[config.mk]
export PLATFORM = ihp-sg13g2
export DESIGN_NAME = uart_rx
export DESIGN_NICKNAME = d
export VERILOG_FILES = /design/src/rtl/uart_rx.sv
export SDC_FILE = /design/constraint.sdc
export NUM_CORES = 1
export LEC_CHECK = 0
export ABC_AREA = 1
export BUFFER_PORTS_ARGS = -buffer_cell sg13g2_buf_4
export CAP_MARGIN = 20
export CELL_PAD_IN_SITES_DETAIL_PLACEMENT = 0
export CELL_PAD_IN_SITES_GLOBAL_PLACEMENT = 2
export CORE_MARGIN = 24
export CORE_UTILIZATION = 25
export CTS_BUF_LIST = sg13g2_buf_2
export CTS_CLUSTER_SIZE = 6
export DETAILED_ROUTE_END_ITERATION = 6
export PLACE_DENSITY = 0.64
export SYNTH_ARGS = -nofsm -noshare
export SYNTH_HDL_FRONTEND = slang
export SYNTH_SLANG_ARGS = --single-unit
[constraint.sdc]
create_clock -name clk -period 1.15 [get_ports clk]
set_input_delay 0.115 -clock clk [delete_from_list [all_inputs] [get_ports clk]]
set_output_delay 0.115 -clock clk [all_outputs]
set_load 0.02 [all_outputs]
[src/rtl/uart_rx.sv]
// 8N1 UART receiver: 2-FF synchronised rx, centre sampling, one-cycle rx_valid/frame_err pulses.
// rx_valid lands ~2+HALF+9*BAUD+1 clocks after the start edge; no backpressure, consumer must take it.
package uart_types;
  typedef enum logic [1:0] {
    IDLE      = 2'd0,
    START_BIT = 2'd1,
    DATA_BITS = 2'd2,
    STOP_BIT  = 2'd3
  } uart_state_t;
endpackage

module uart_rx
  import uart_types::*;
#(
  parameter int CLK_FREQ  = 450_000_000,
  parameter int BAUD_RATE = 5_000_000
) (
  input  logic        clk,
  input  logic        rst_n,
  input  logic        rx,
  output logic [7:0]  rx_data,
  output logic        rx_valid,
  output logic        rx_busy,
  output logic        frame_err,
  output uart_state_t rx_state
);

  localparam int BAUD_DIVISOR = CLK_FREQ / BAUD_RATE;
  localparam int HALF_DIVISOR = BAUD_DIVISOR / 2;
  localparam int CW           = $clog2(BAUD_DIVISOR);
  localparam logic [CW-1:0] BAUD_LAST = CW'(BAUD_DIVISOR - 1);
  localparam logic [CW-1:0] HALF_LAST = CW'(HALF_DIVISOR - 1);

  uart_state_t   state, state_nxt;
  logic          rx_m, rx_s;
  logic [CW-1:0] cnt;
  logic [2:0]    bit_cnt;
  logic [7:0]    shift_reg;
  logic          stop_wait, wait_nxt;
  logic          shift_en, valid_nxt, ferr_nxt;
  logic          baud_done, half_done;

  // Synchroniser resets high so reset release never looks like a start edge.
  always_ff @(posedge clk or negedge rst_n) begin
    if (!rst_n) begin
      rx_m <= 1'b1;
      rx_s <= 1'b1;
    end else begin
      rx_m <= rx;
      rx_s <= rx_m;
    end
  end

  assign baud_done = (cnt == BAUD_LAST);
  assign half_done = (cnt == HALF_LAST);

  always_ff @(posedge clk or negedge rst_n) begin
    if (!rst_n) state <= IDLE;
    else        state <= state_nxt;
  end

  always_comb begin
    state_nxt = state;
    wait_nxt  = stop_wait;
    shift_en  = 1'b0;
    valid_nxt = 1'b0;
    ferr_nxt  = 1'b0;
    case (state)
      IDLE: begin
        wait_nxt = 1'b0;
        if (!rx_s) state_nxt = START_BIT;
      end
      START_BIT: begin
        if (half_done) state_nxt = rx_s ? IDLE : DATA_BITS;
      end
      DATA_BITS: begin
        if (baud_done) begin
          shift_en = 1'b1;
          if (bit_cnt == 3'd7) state_nxt = STOP_BIT;
        end
      end
      STOP_BIT: begin
        // After a framing error, park here until the line is released so a break cannot re-trigger.
        if (stop_wait) begin
          if (rx_s) begin
            state_nxt = IDLE;
            wait_nxt  = 1'b0;
          end
        end else if (baud_done) begin
          if (rx_s) begin
            valid_nxt = 1'b1;
            state_nxt = IDLE;
          end else begin
            ferr_nxt = 1'b1;
            wait_nxt = 1'b1;
          end
        end
      end
      default: state_nxt = IDLE;
    endcase
  end

  always_ff @(posedge clk or negedge rst_n) begin
    if (!rst_n) begin
      cnt       <= '0;
      bit_cnt   <= 3'd0;
      shift_reg <= 8'h00;
      rx_data   <= 8'h00;
      rx_valid  <= 1'b0;
      frame_err <= 1'b0;
      stop_wait <= 1'b0;
    end else begin
      if ((state_nxt != state) || (state == IDLE) || shift_en)
        cnt <= '0;
      else if (!((state == STOP_BIT) && (stop_wait || ferr_nxt)))
        cnt <= cnt + 1'b1;

      if (state != DATA_BITS) bit_cnt <= 3'd0;
      else if (shift_en)      bit_cnt <= bit_cnt + 3'd1;

      if (shift_en)  shift_reg <= {rx_s, shift_reg[7:1]};
      if (valid_nxt) rx_data   <= shift_reg;

      rx_valid  <= valid_nxt;
      frame_err <= ferr_nxt;
      stop_wait <= wait_nxt;
    end
  end

  assign rx_busy  = (state != IDLE);
  assign rx_state = state;

endmodule

; ---- Word level (Yosys, flattened, before mapping)
; Index checks and enable logic that the tools add are counted.
[word_totals]
regBits = 33
latch_bits = 0
mem_bits_rw = 0
mem_bits_ro = 0
in_bits = 3
out_inout_bits = 13
word_cells = 54
memories = 0
[op_classes]
n_addsub = 2
multipliers = 0
div_mod_pow = 0
n_lt_le_gt_ge = 0
eq_ne = 9
shifts = 0
mux = 25
bitwise = 0
reduce_logical = 8
[ops]
columns = op, count
row1 = 2-bit 2-to-1 mux, 8
row2 = 7-bit 2-to-1 mux, 2
row3 = 1-bit 2-to-1 mux, 11
row4 = 2-bit case mux with 4 select lines, 1
row5 = 7-bit by 1-bit adder with 7-bit output (second input constant), 1
row6 = 7-bit by 6-bit equality test with 1-bit output (second input constant), 1
row7 = 7-bit equality test (second input constant), 1
row8 = 3-bit 2-to-1 mux, 2
row9 = 2-bit nonzero test, 3
row10 = 2-bit equality test (second input constant), 2
row11 = 2-bit != test (second input constant), 2
row12 = 3-bit by 1-bit adder with 3-bit output (second input constant), 1
row13 = 3-bit equality test (second input constant), 1
row14 = 1-bit logical OR, 3
row15 = 2-bit by 1-bit equality test with 1-bit output (second input constant), 1
row16 = 2-bit logical NOT, 1
row17 = 2-bit != test, 1
row18 = 1-bit case mux with 2 select lines, 1
row19 = 1-bit logical AND, 1

; ---- Longest topological paths before layout
; Gate-level depths: netlist of the first run.
[depth]
depth_word = 8
depth_mapped = 9
mapped_depth_nobuf = 8

; ---- Worst setup path after synthesis of the first run
; OpenSTA, ideal clock, no wires.
[synth_timing]
kind = register to register
from = register state[1], in the netlist rx_state[1]
to = register rx_data[2]
setup_time_ns = 0.122
t_arrival_ns = 0.858
required_ns = 1.028
slack_ns = 0.170
stages_incl_launch_ff = 10
path_buffers = 2
synth_period_minus_slack_ns = 0.980
path_cell_list = dfrbpq_1 > nand2_2 > inv_1 > nand2_1 > nor2_1 > nand3_1 > buf_4 > buf_8 > nand2_1 > o21ai_1
[synth_between]
elab_chain_cells = 2
[synth_rtl]
columns = item, line
row1 = from (decl), 34  ; uart_state_t state, state_nxt;
row2 = from (signal assigned), 59  ; else state <= state_nxt;
row3 = 2-bit equality test, 68  ; case (state)
row4 = 1-bit 2-to-1 mux, 68
row5 = to (signal assigned), 122  ; if (valid_nxt) rx_data <= shift_reg;
row6 = to (decl), 21  ; output logic [7:0] rx_data,
; No other way between the ends.
; A chain may end at the register's enable or synchronous reset.

; ---- Worst setup path after layout of the first run
[layout_timing]
from = register cnt[4]
to = register cnt[5]
[layout_between]
elab_chain_cells = 8
elab_cells_between_ends = 21
classes_between = add/sub (1) / eq/ne (4) / mux (12) / reduce/logical (4)
[layout_rtl]
columns = item, line
row1 = from (decl), 36  ; logic [CW-1:0] cnt;
row2 = from (signal assigned), 116  ; cnt <= cnt + 1'b1;
row3 = 7-bit equality test, 54  ; assign baud_done = (cnt == BAUD_LAST);
row4 = 2-bit 2-to-1 mux, 89  ; end else if (baud_done) begin
row5 = 2-bit 2-to-1 mux, 84  ; if (stop_wait) begin
row6 = 2-bit case mux with 4 select lines, 68
row7 = 2-bit != test, 113  ; if ((state_nxt != state) || (state == IDLE) || shift_en)
row8 = 1-bit logical OR (2 in series), 113
row9 = 2-bit != test (no source line) / 7-bit 2-to-1 mux (equally long branches), --
; Parallel ways exist; a longest one is shown, timed or not. The select of a mux whose other input is x is not followed.

==> run summary, run 1 <==
Rows -> 26
worst path arrival time -> 1.22 ns
Leak -> 449 nW
Die Y -> 152 µm
max-cap violations -> 0
Max Freq -> 0.929 GHz
synthesized net count -> 165
pins over their fanout limit -> 0
Worst-Margin Slew -> 0.192 ns
via density per instance -> 5.65
Final ANT Viol Nets -> 0
sequential fraction of the synthesis area -> 59.4%
pre-CTS setup slack -> -0.00498 ns
wire per inst -> 22.2 µm
Nets -> 210
first-pass GRT wire length -> 7540 µm
Crit Path Category -> reg2reg
CTS tree -> done
Ys Warns -> 1
Initial DRT Pass Iterations -> 4
number of global-route vias before repair -> 1,315
clock sink count -> 33
post-DP HPWL -> 3430 µm
initial DRC count -> 72
final hold vios -> 0
startpoint types -> flip-flop
worst-path maximum fanout -> 8
CTS Buf Count -> 9
clock skew -> 0.00660 ns
data required time at the worst endpoint -> 1.29 ns
largest net degree at the start of global routing -> 9
Clk Latency, worst-skew pair -> 0.25 ns
IO Port Bufs -> 15
setup TNS -> 0 ns
final setup fails -> 0
ant diodes -> 0
RePlAce Congestion -> 0.481
initial antenna violation count -> 0
Die Wd -> 152 µm
Crit path top cell by count -> nand3_1
status -> finished, final reports clean
deepest clock path buffer count -> 2
worst vdd ir -> 4.00 mV
area share of the largest cell type after synthesis -> 59.4%
top cells by area, synth -> dfrbpq_1, nand2_1, o21ai_1
Synth area leader -> dfrbpq_1
share of layout cells above drive strength 1 -> 24.5%
Period Utilization, post-route -> 93.6%
Worst R2R Path Depth -> 8
post-synth design cell area -> 2720 µm²
Vias -> 1,198
Slew Limit Fails -> 0
CP endpoint kind -> flip-flop
core box area -> 10,200 µm²
drt total wl -> 4710 µm
die area -> 23,200 µm²
Post-route DRC -> 0
Top Ports -> 16
fin worst setup slack -> 0.0733 ns
WP buf/inv -> 1
Placed Area -> 3020 µm²
gr ovfl total -> 0
Metal3 WL -> 2260 µm
critical path's largest stage delay -> 0.22 ns
Layout area overhead -> 18.6%
Tap Cells -> 0
critical path's top delay family -> simple AND/OR/NAND/NOR gates
Root Buffer -> buf_2
Total GRT Usage -> 2.97%
Pwr Total -> 2.77 mW
Worst path slowest cell -> dfrbpq_2
minimum clock period -> 1.08 ns
worst rel slew slack -> 92.3%
routed length on Metal2 -> 2420 µm
reg2reg end -> cnt[5]
post-route design area -> 3230 µm²
CP Cell Sequence -> nand2_1, nor2_2, nand3_1, nand2_2, nand3_1, buf_4, nand3_1, nand2_1
reg-to-reg slack, setup -> 0.07 ns
Synth Register Bits -> 33
synthesized area per cell -> 16.8 µm²
Worst-path clk slew -> 0.06 ns
Netlist cell types -> 22
Cell Pwr Density -> 857 nW/µm²
Reg-to-Reg Start -> cnt[4]
worst min-delay path category -> in2async
H-tree Lvls -> 3
initial core utilization -> 26.6%
Post-Syn Instances -> 162
Metal4 WL post-DR -> 28 µm
Levels on crit path -> 8
-- where the power goes --
| group | switching [mW] | total (mW) | internal, mW |
|---|---|---|---|
| Sequential | 0.0873 | 1.83 | 1.74 |
| Combinational | 0.273 | 0.489 | 0.216 |
| Clock | 0.279 | 0.452 | 0.172 |
-- through the flow --
stage | hold WS [ns] | cells | utilization, %
after floorplan | 0.166 | 162 | -
after global placement | 0.185 | 189 | 29.5
after detailed placement | 0.187 | 189 | 29.5
after CTS | 0.0490 | 206 | 30.9
after global routing | 0.0367 | 212 | 31.5
final | 0.0634 | 212 | 31.5
-- cell usage after synthesis, drive strengths merged --
library cell  instances
nor2                 17
o21ai                18
nand3b                1
dfrbpq               33
mux2                  2
buf                   5
xnor2                 2
nor2b                 2
nand3                12
nand2                37
inv                  19
nand4                 1
a21oi                 9
nor3                  3
xor2                  1
-- cell type report --
class | count | area [µm²]
clock inverters | 7 | 38.1
fillers | 692 | 7010
flip-flops and latches | 33 | 1630
multi-input cells | 105 | 943
repair buffers | 39 | 430
inverters | 19 | 103
clock buffers | 9 | 81.6
-- worst reg2reg max path, stage delays in order (launching register included) --
cell and delay [ns]:
dfrbpq_2 0.22, nand2_1 0.08, nor2_2 0.10, nand3_1 0.14
nand2_2 0.07, nand3_1 0.13, buf_4 0.13, nand3_1 0.04
nand2_1 0.06
-- how the worst max path moves through the flow --
stage | startpoint | to
after floorplan | rx_state[1] | rx_data[2]
after global placement | cnt[4] | shift_reg[6]
after detailed placement | cnt[0] | shift_reg[6]
after CTS | cnt[0] | cnt[0]
after global routing | cnt[1] | cnt[2]
final | cnt[4] | cnt[5]
-- metal layers --
layer | vias up | part of all wire, % | GRT usage [%]
Metal2 | 552 | 51 | 6.98
Metal5 | - | 0 | 0
Metal1 | 636 | - | -
Metal4 | 0 | 0.59 | 0
Metal3 | 10 | 48 | 5.09
-- cell usage in the layout, fill, tap and decap left out, types with 2 or more instances in the layout --
| cell type | Yosys | routed |
|---|---|---|
| buf_4 | 2 | 18 |
| nand3_1 | 12 | 12 |
| mux2_1 | 2 | 2 |
| buf_2 | 2 | 13 |
| a21oi_1 | 8 | 8 |
| o21ai_1 | 18 | 18 |
| nand2_2 | 5 | 7 |
| inv_1 | 19 | 26 |
| nor3_1 | 2 | 2 |
| xnor2_1 | 2 | 2 |
| nor2_1 | 16 | 15 |
| nand2_1 | 32 | 30 |
| dfrbpq_2 | 0 | 9 |
| nor2_2 | 1 | 2 |
| dfrbpq_1 | 33 | 24 |
| buf_1 | 0 | 16 |
-- kinds of logic (layout without fill, tap and decap cells) --
| group | count (synthesis) | count (layout) | share of synthesized area (%) |
|---|---|---|---|
| AO/OA/AOI/OAI | 27 | 27 | 9.19 |
| AND/OR/NAND/NOR | 73 | 73 | 22.1 |
| buffers and inverters | 24 | 74 | 6.40 |
| XOR/XNOR | 3 | 3 | 1.60 |
| flip-flops | 33 | 33 | 59.4 |
| multiplexers | 2 | 2 | 1.33 |
-- what timing repair did --
action | in CTS | in global routing
hold endpoints to repair | 1 | 0
setup endpoints to repair | 7 | 20
gates cloned | 0 | 0
setup buffers | 0 | 6
hold buffers | 1 | 0
pin swaps | 0 | 5
resized for setup | 1 | 13
Note: power is estimated with default switching activity, not from simulation.
==> inputs of run 2 (changes only) <==
--- a/config.mk
+++ b/config.mk
@@ -16,6 +16,7 @@
 export CTS_CLUSTER_SIZE = 6
 export DETAILED_ROUTE_END_ITERATION = 6
 export PLACE_DENSITY = 0.64
+export SLEW_MARGIN = 30
 export SYNTH_ARGS = -nofsm -noshare
 export SYNTH_HDL_FRONTEND = slang
 export SYNTH_SLANG_ARGS = --single-unit
==> constraint.sdc (replaced) <==
create_clock -name clk -period 1.15 [get_ports clk]
set_input_delay 0.0575 -clock clk [delete_from_list [all_inputs] [get_ports clk]]
set_output_delay 0.0575 -clock clk [all_outputs]
set_load 0.02 [all_outputs]
==> run 2 against run 1 <==
Core utilization up 0.85 points. Clock power about the same. Routed wire length up 0.15%. Global-route usage up 0.051 points. Die area unchanged. Critical path depth down 1. Cell count up 3.3%. Non-clock buffer count up 7. Register-to-register slack about the same. Combinational power down 3%. Via count down 0.58%. Critical endpoint is now cnt[4]. Largest power group unchanged.
==> run summary, run 2 (synthesized netlist as in run 1, its figures left out) <==
status -> finished, final reports clean (unchanged)
share of layout cells above drive strength 1 -> 24.7% (was 24.5%)
max-cap violations -> 0 (unchanged)
Leak -> 441 nW (was 449 nW)
Rows -> 26 (unchanged)
most frequent cells in the layout -> nand2_1, inv_1, dfrbpq_1 (unchanged)
post-route design area -> 3320 µm² (was 3230 µm²)
data required time at the worst endpoint -> 1.29 ns (about the same)
ant diodes -> 0 (unchanged)
Top Ports -> 16 (unchanged)
CP Cell Sequence -> nor3_2, nand3_1, nand2_2, nand2_2, buf_4, a21oi_1, nor2_1 (was nand2_1, nor2_2, nand3_1, nand2_2, nand3_1, buf_4, nand3_1, nand2_1)
Filler cells -> 706 (was 692)
footprint of the multi-input gates -> 962 µm² (was 943 µm²)
Worst-Margin Slew -> 0.209 ns (was 0.192 ns)
Comb power frac -> 17.1% (was 17.7%)
IO Port Bufs -> 15 (unchanged)
Tap Cells -> 0 (unchanged)
CP startpoint -> cnt[5] (was cnt[4])
H-tree Lvls -> 3 (unchanged)
register area -> 1630 µm² (unchanged)
Worst path slowest cell -> dfrbpq_2 (unchanged)
worst-path maximum fanout -> 6 (was 8)
number of global-route vias before repair -> 1,301 (was 1,315)
Pint -> 2.12 mW (was 2.13 mW)
gr ovfl total -> 0 (unchanged)
power share of the sequential group -> 66.5% (was 66.0%)
wire per inst -> 21.6 µm (was 22.2 µm)
initial antenna violation count -> 0 (unchanged)
Final ANT Viol Nets -> 0 (unchanged)
CTS tree -> done (unchanged)
RePlAce Congestion -> 0.482 (was 0.481)
Layout area overhead -> 21.8% (was 18.6%)
worst path arrival time -> 1.20 ns (was 1.22 ns)
WP buf/inv -> 1 (unchanged)
Crit path top cell by count -> nand2_2 (was nand3_1)
Max Freq -> 0.940 GHz (was 0.929 GHz)
worst rel slew slack -> 91.7% (was 92.3%)
minimum clock period -> 1.06 ns (was 1.08 ns)
reg-to-reg slack, setup -> 0.09 ns (was 0.07 ns)
Initial DRT Pass Iterations -> 4 (unchanged)
deepest clock path buffer count -> 2 (unchanged)
CP endpoint kind -> flip-flop (unchanged)
Total GRT Usage -> 3.02% (was 2.97%)
worst vdd ir -> 3.57 mV (was 4.00 mV)
Slew Limit Fails -> 0 (unchanged)
Sw Ratio -> 23.1% (about the same)
Crit Path Category -> reg2reg (unchanged)
Root Buffer -> buf_2 (unchanged)
CP endpoint -> cnt[4] (was cnt[5])
setup TNS -> 0 ns (unchanged)
Vias -> 1,191 (was 1,198)
Period Utilization, post-route -> 92.5% (was 93.6%)
clock skew -> 0.00755 ns (was 0.00660 ns)
Die Wd -> 152 µm (unchanged)
reg2reg end -> cnt[4] (was cnt[5])
die area -> 23,200 µm² (unchanged)
RSZ-0062 raised after global routing -> false
via density per instance -> 5.44 (was 5.65)
Reg-to-Reg Start -> cnt[5] (was cnt[4])
Levels on crit path -> 7 (was 8)
first-pass GRT wire length -> 7810 µm (was 7540 µm)
initial DRC count -> 38 (was 72)
Placed Area -> 3020 µm² (about the same)
clock sink count -> 33 (unchanged)
Cell Pwr Density -> 830 nW/µm² (was 857 nW/µm²)
Die Y -> 152 µm (unchanged)
worst min-delay path category -> reg2reg (was in2async)
Clk Latency, worst-skew pair -> 0.25 ns (about the same)
post-DP HPWL -> 3440 µm (was 3430 µm)
Post-route DRC -> 0 (unchanged)
min-delay src -> rx_m
Sw Pwr -> 637 µW (was 639 µW)
pins over their fanout limit -> 0 (unchanged)
final setup fails -> 0 (unchanged)
critical path's top delay family -> simple AND/OR/NAND/NOR gates (unchanged)
startpoint types -> flip-flop (unchanged)
Nets -> 217 (was 210)
drt total wl -> 4720 µm (was 4710 µm)
commonest non-fill, non-tap cell in the layout -> nand2_1 (unchanged)
Worst R2R Path Depth -> 7 (was 8)
critical path's largest stage delay -> 0.22 ns (about the same)
final hold vios -> 0 (unchanged)
largest net degree at the start of global routing -> 9 (unchanged)
Clk pwr share -> 16.3% (about the same)
core box area -> 10,200 µm² (unchanged)
initial core utilization -> 26.6% (unchanged)
Worst-path clk slew -> 0.06 ns (about the same)
CTS Buf Count -> 9 (unchanged)
run 2: cell count changes in the layout (fill, tap and decap cells not counted), sizes merged:
| cell | change |
|---|---|
| buf | +6 |
| dlygate4sd3 | +1 |
run 2: worst min path at each step:
stage,slack [ns],endpoint,cells after the start
floorplan,0.11,rx_m,1
global placement,0.18,rx_m,2
detailed placement,0.18,rx_m,2
CTS,0.002,cnt[0],1
global route,0.21,rx_s,0
finish,0.20,rx_s,0
run 2: layout make-up:
type,count,area share (%)
Sequential cell,33,49.2
Clock inverter,7,1.15
Inverter,19,3.12
Clock buffer,9,2.46
Multi-Input combinational cell,105,29.0
Timing Repair Buffer,46,15.0
run 2: power groups by stage:
| stage | Sequential [mW] | Clock (mW) | Combinational (mW) |
|---|---|---|---|
| finish | 1.83 | 0.450 | 0.472 |
| global route | 1.84 | 0.523 | 0.543 |
| CTS | 1.81 | 0.480 | 0.453 |
| detailed placement | 1.84 | 0 | 0.447 |
| global placement | 1.83 | 0 | 0.455 |
| floorplan | 1.83 | 0 | 0.304 |
run 2: per-stage QoR:
step	hold slack, ns	std cells	setup slack, ns	power [mW]	utilization (%)
6_report	0.202	219	0.0857	2.75	32.4
5_1_grt	0.214	219	0.00506	2.91	32.4
4_1_cts	0.00204	206	0.0463	2.74	30.8
3_5_place_dp	0.182	189	-0.0137	2.28	29.5
3_3_place_gp	0.180	189	0.0269	2.28	29.5
2_1_floorplan	0.108	162	0.170	2.13	-
run 2: what timing repair did:
item	4_1_cts	5_1_grt
gates resized for setup	1	17
hold endpoints to repair	1	1
endpoints found under the setup margin	8	21
setup buffers	0	12
pin swaps	0	6
hold buffers	1	1
run 2: per-layer routing:
layer	vias to the layer above	wire length, µm	track usage (%)
Metal1	652	-	-
Metal2	535	2460	7.19
Metal3	4	2240	5.10
Metal4	0	20	0
Metal5	-	0	0
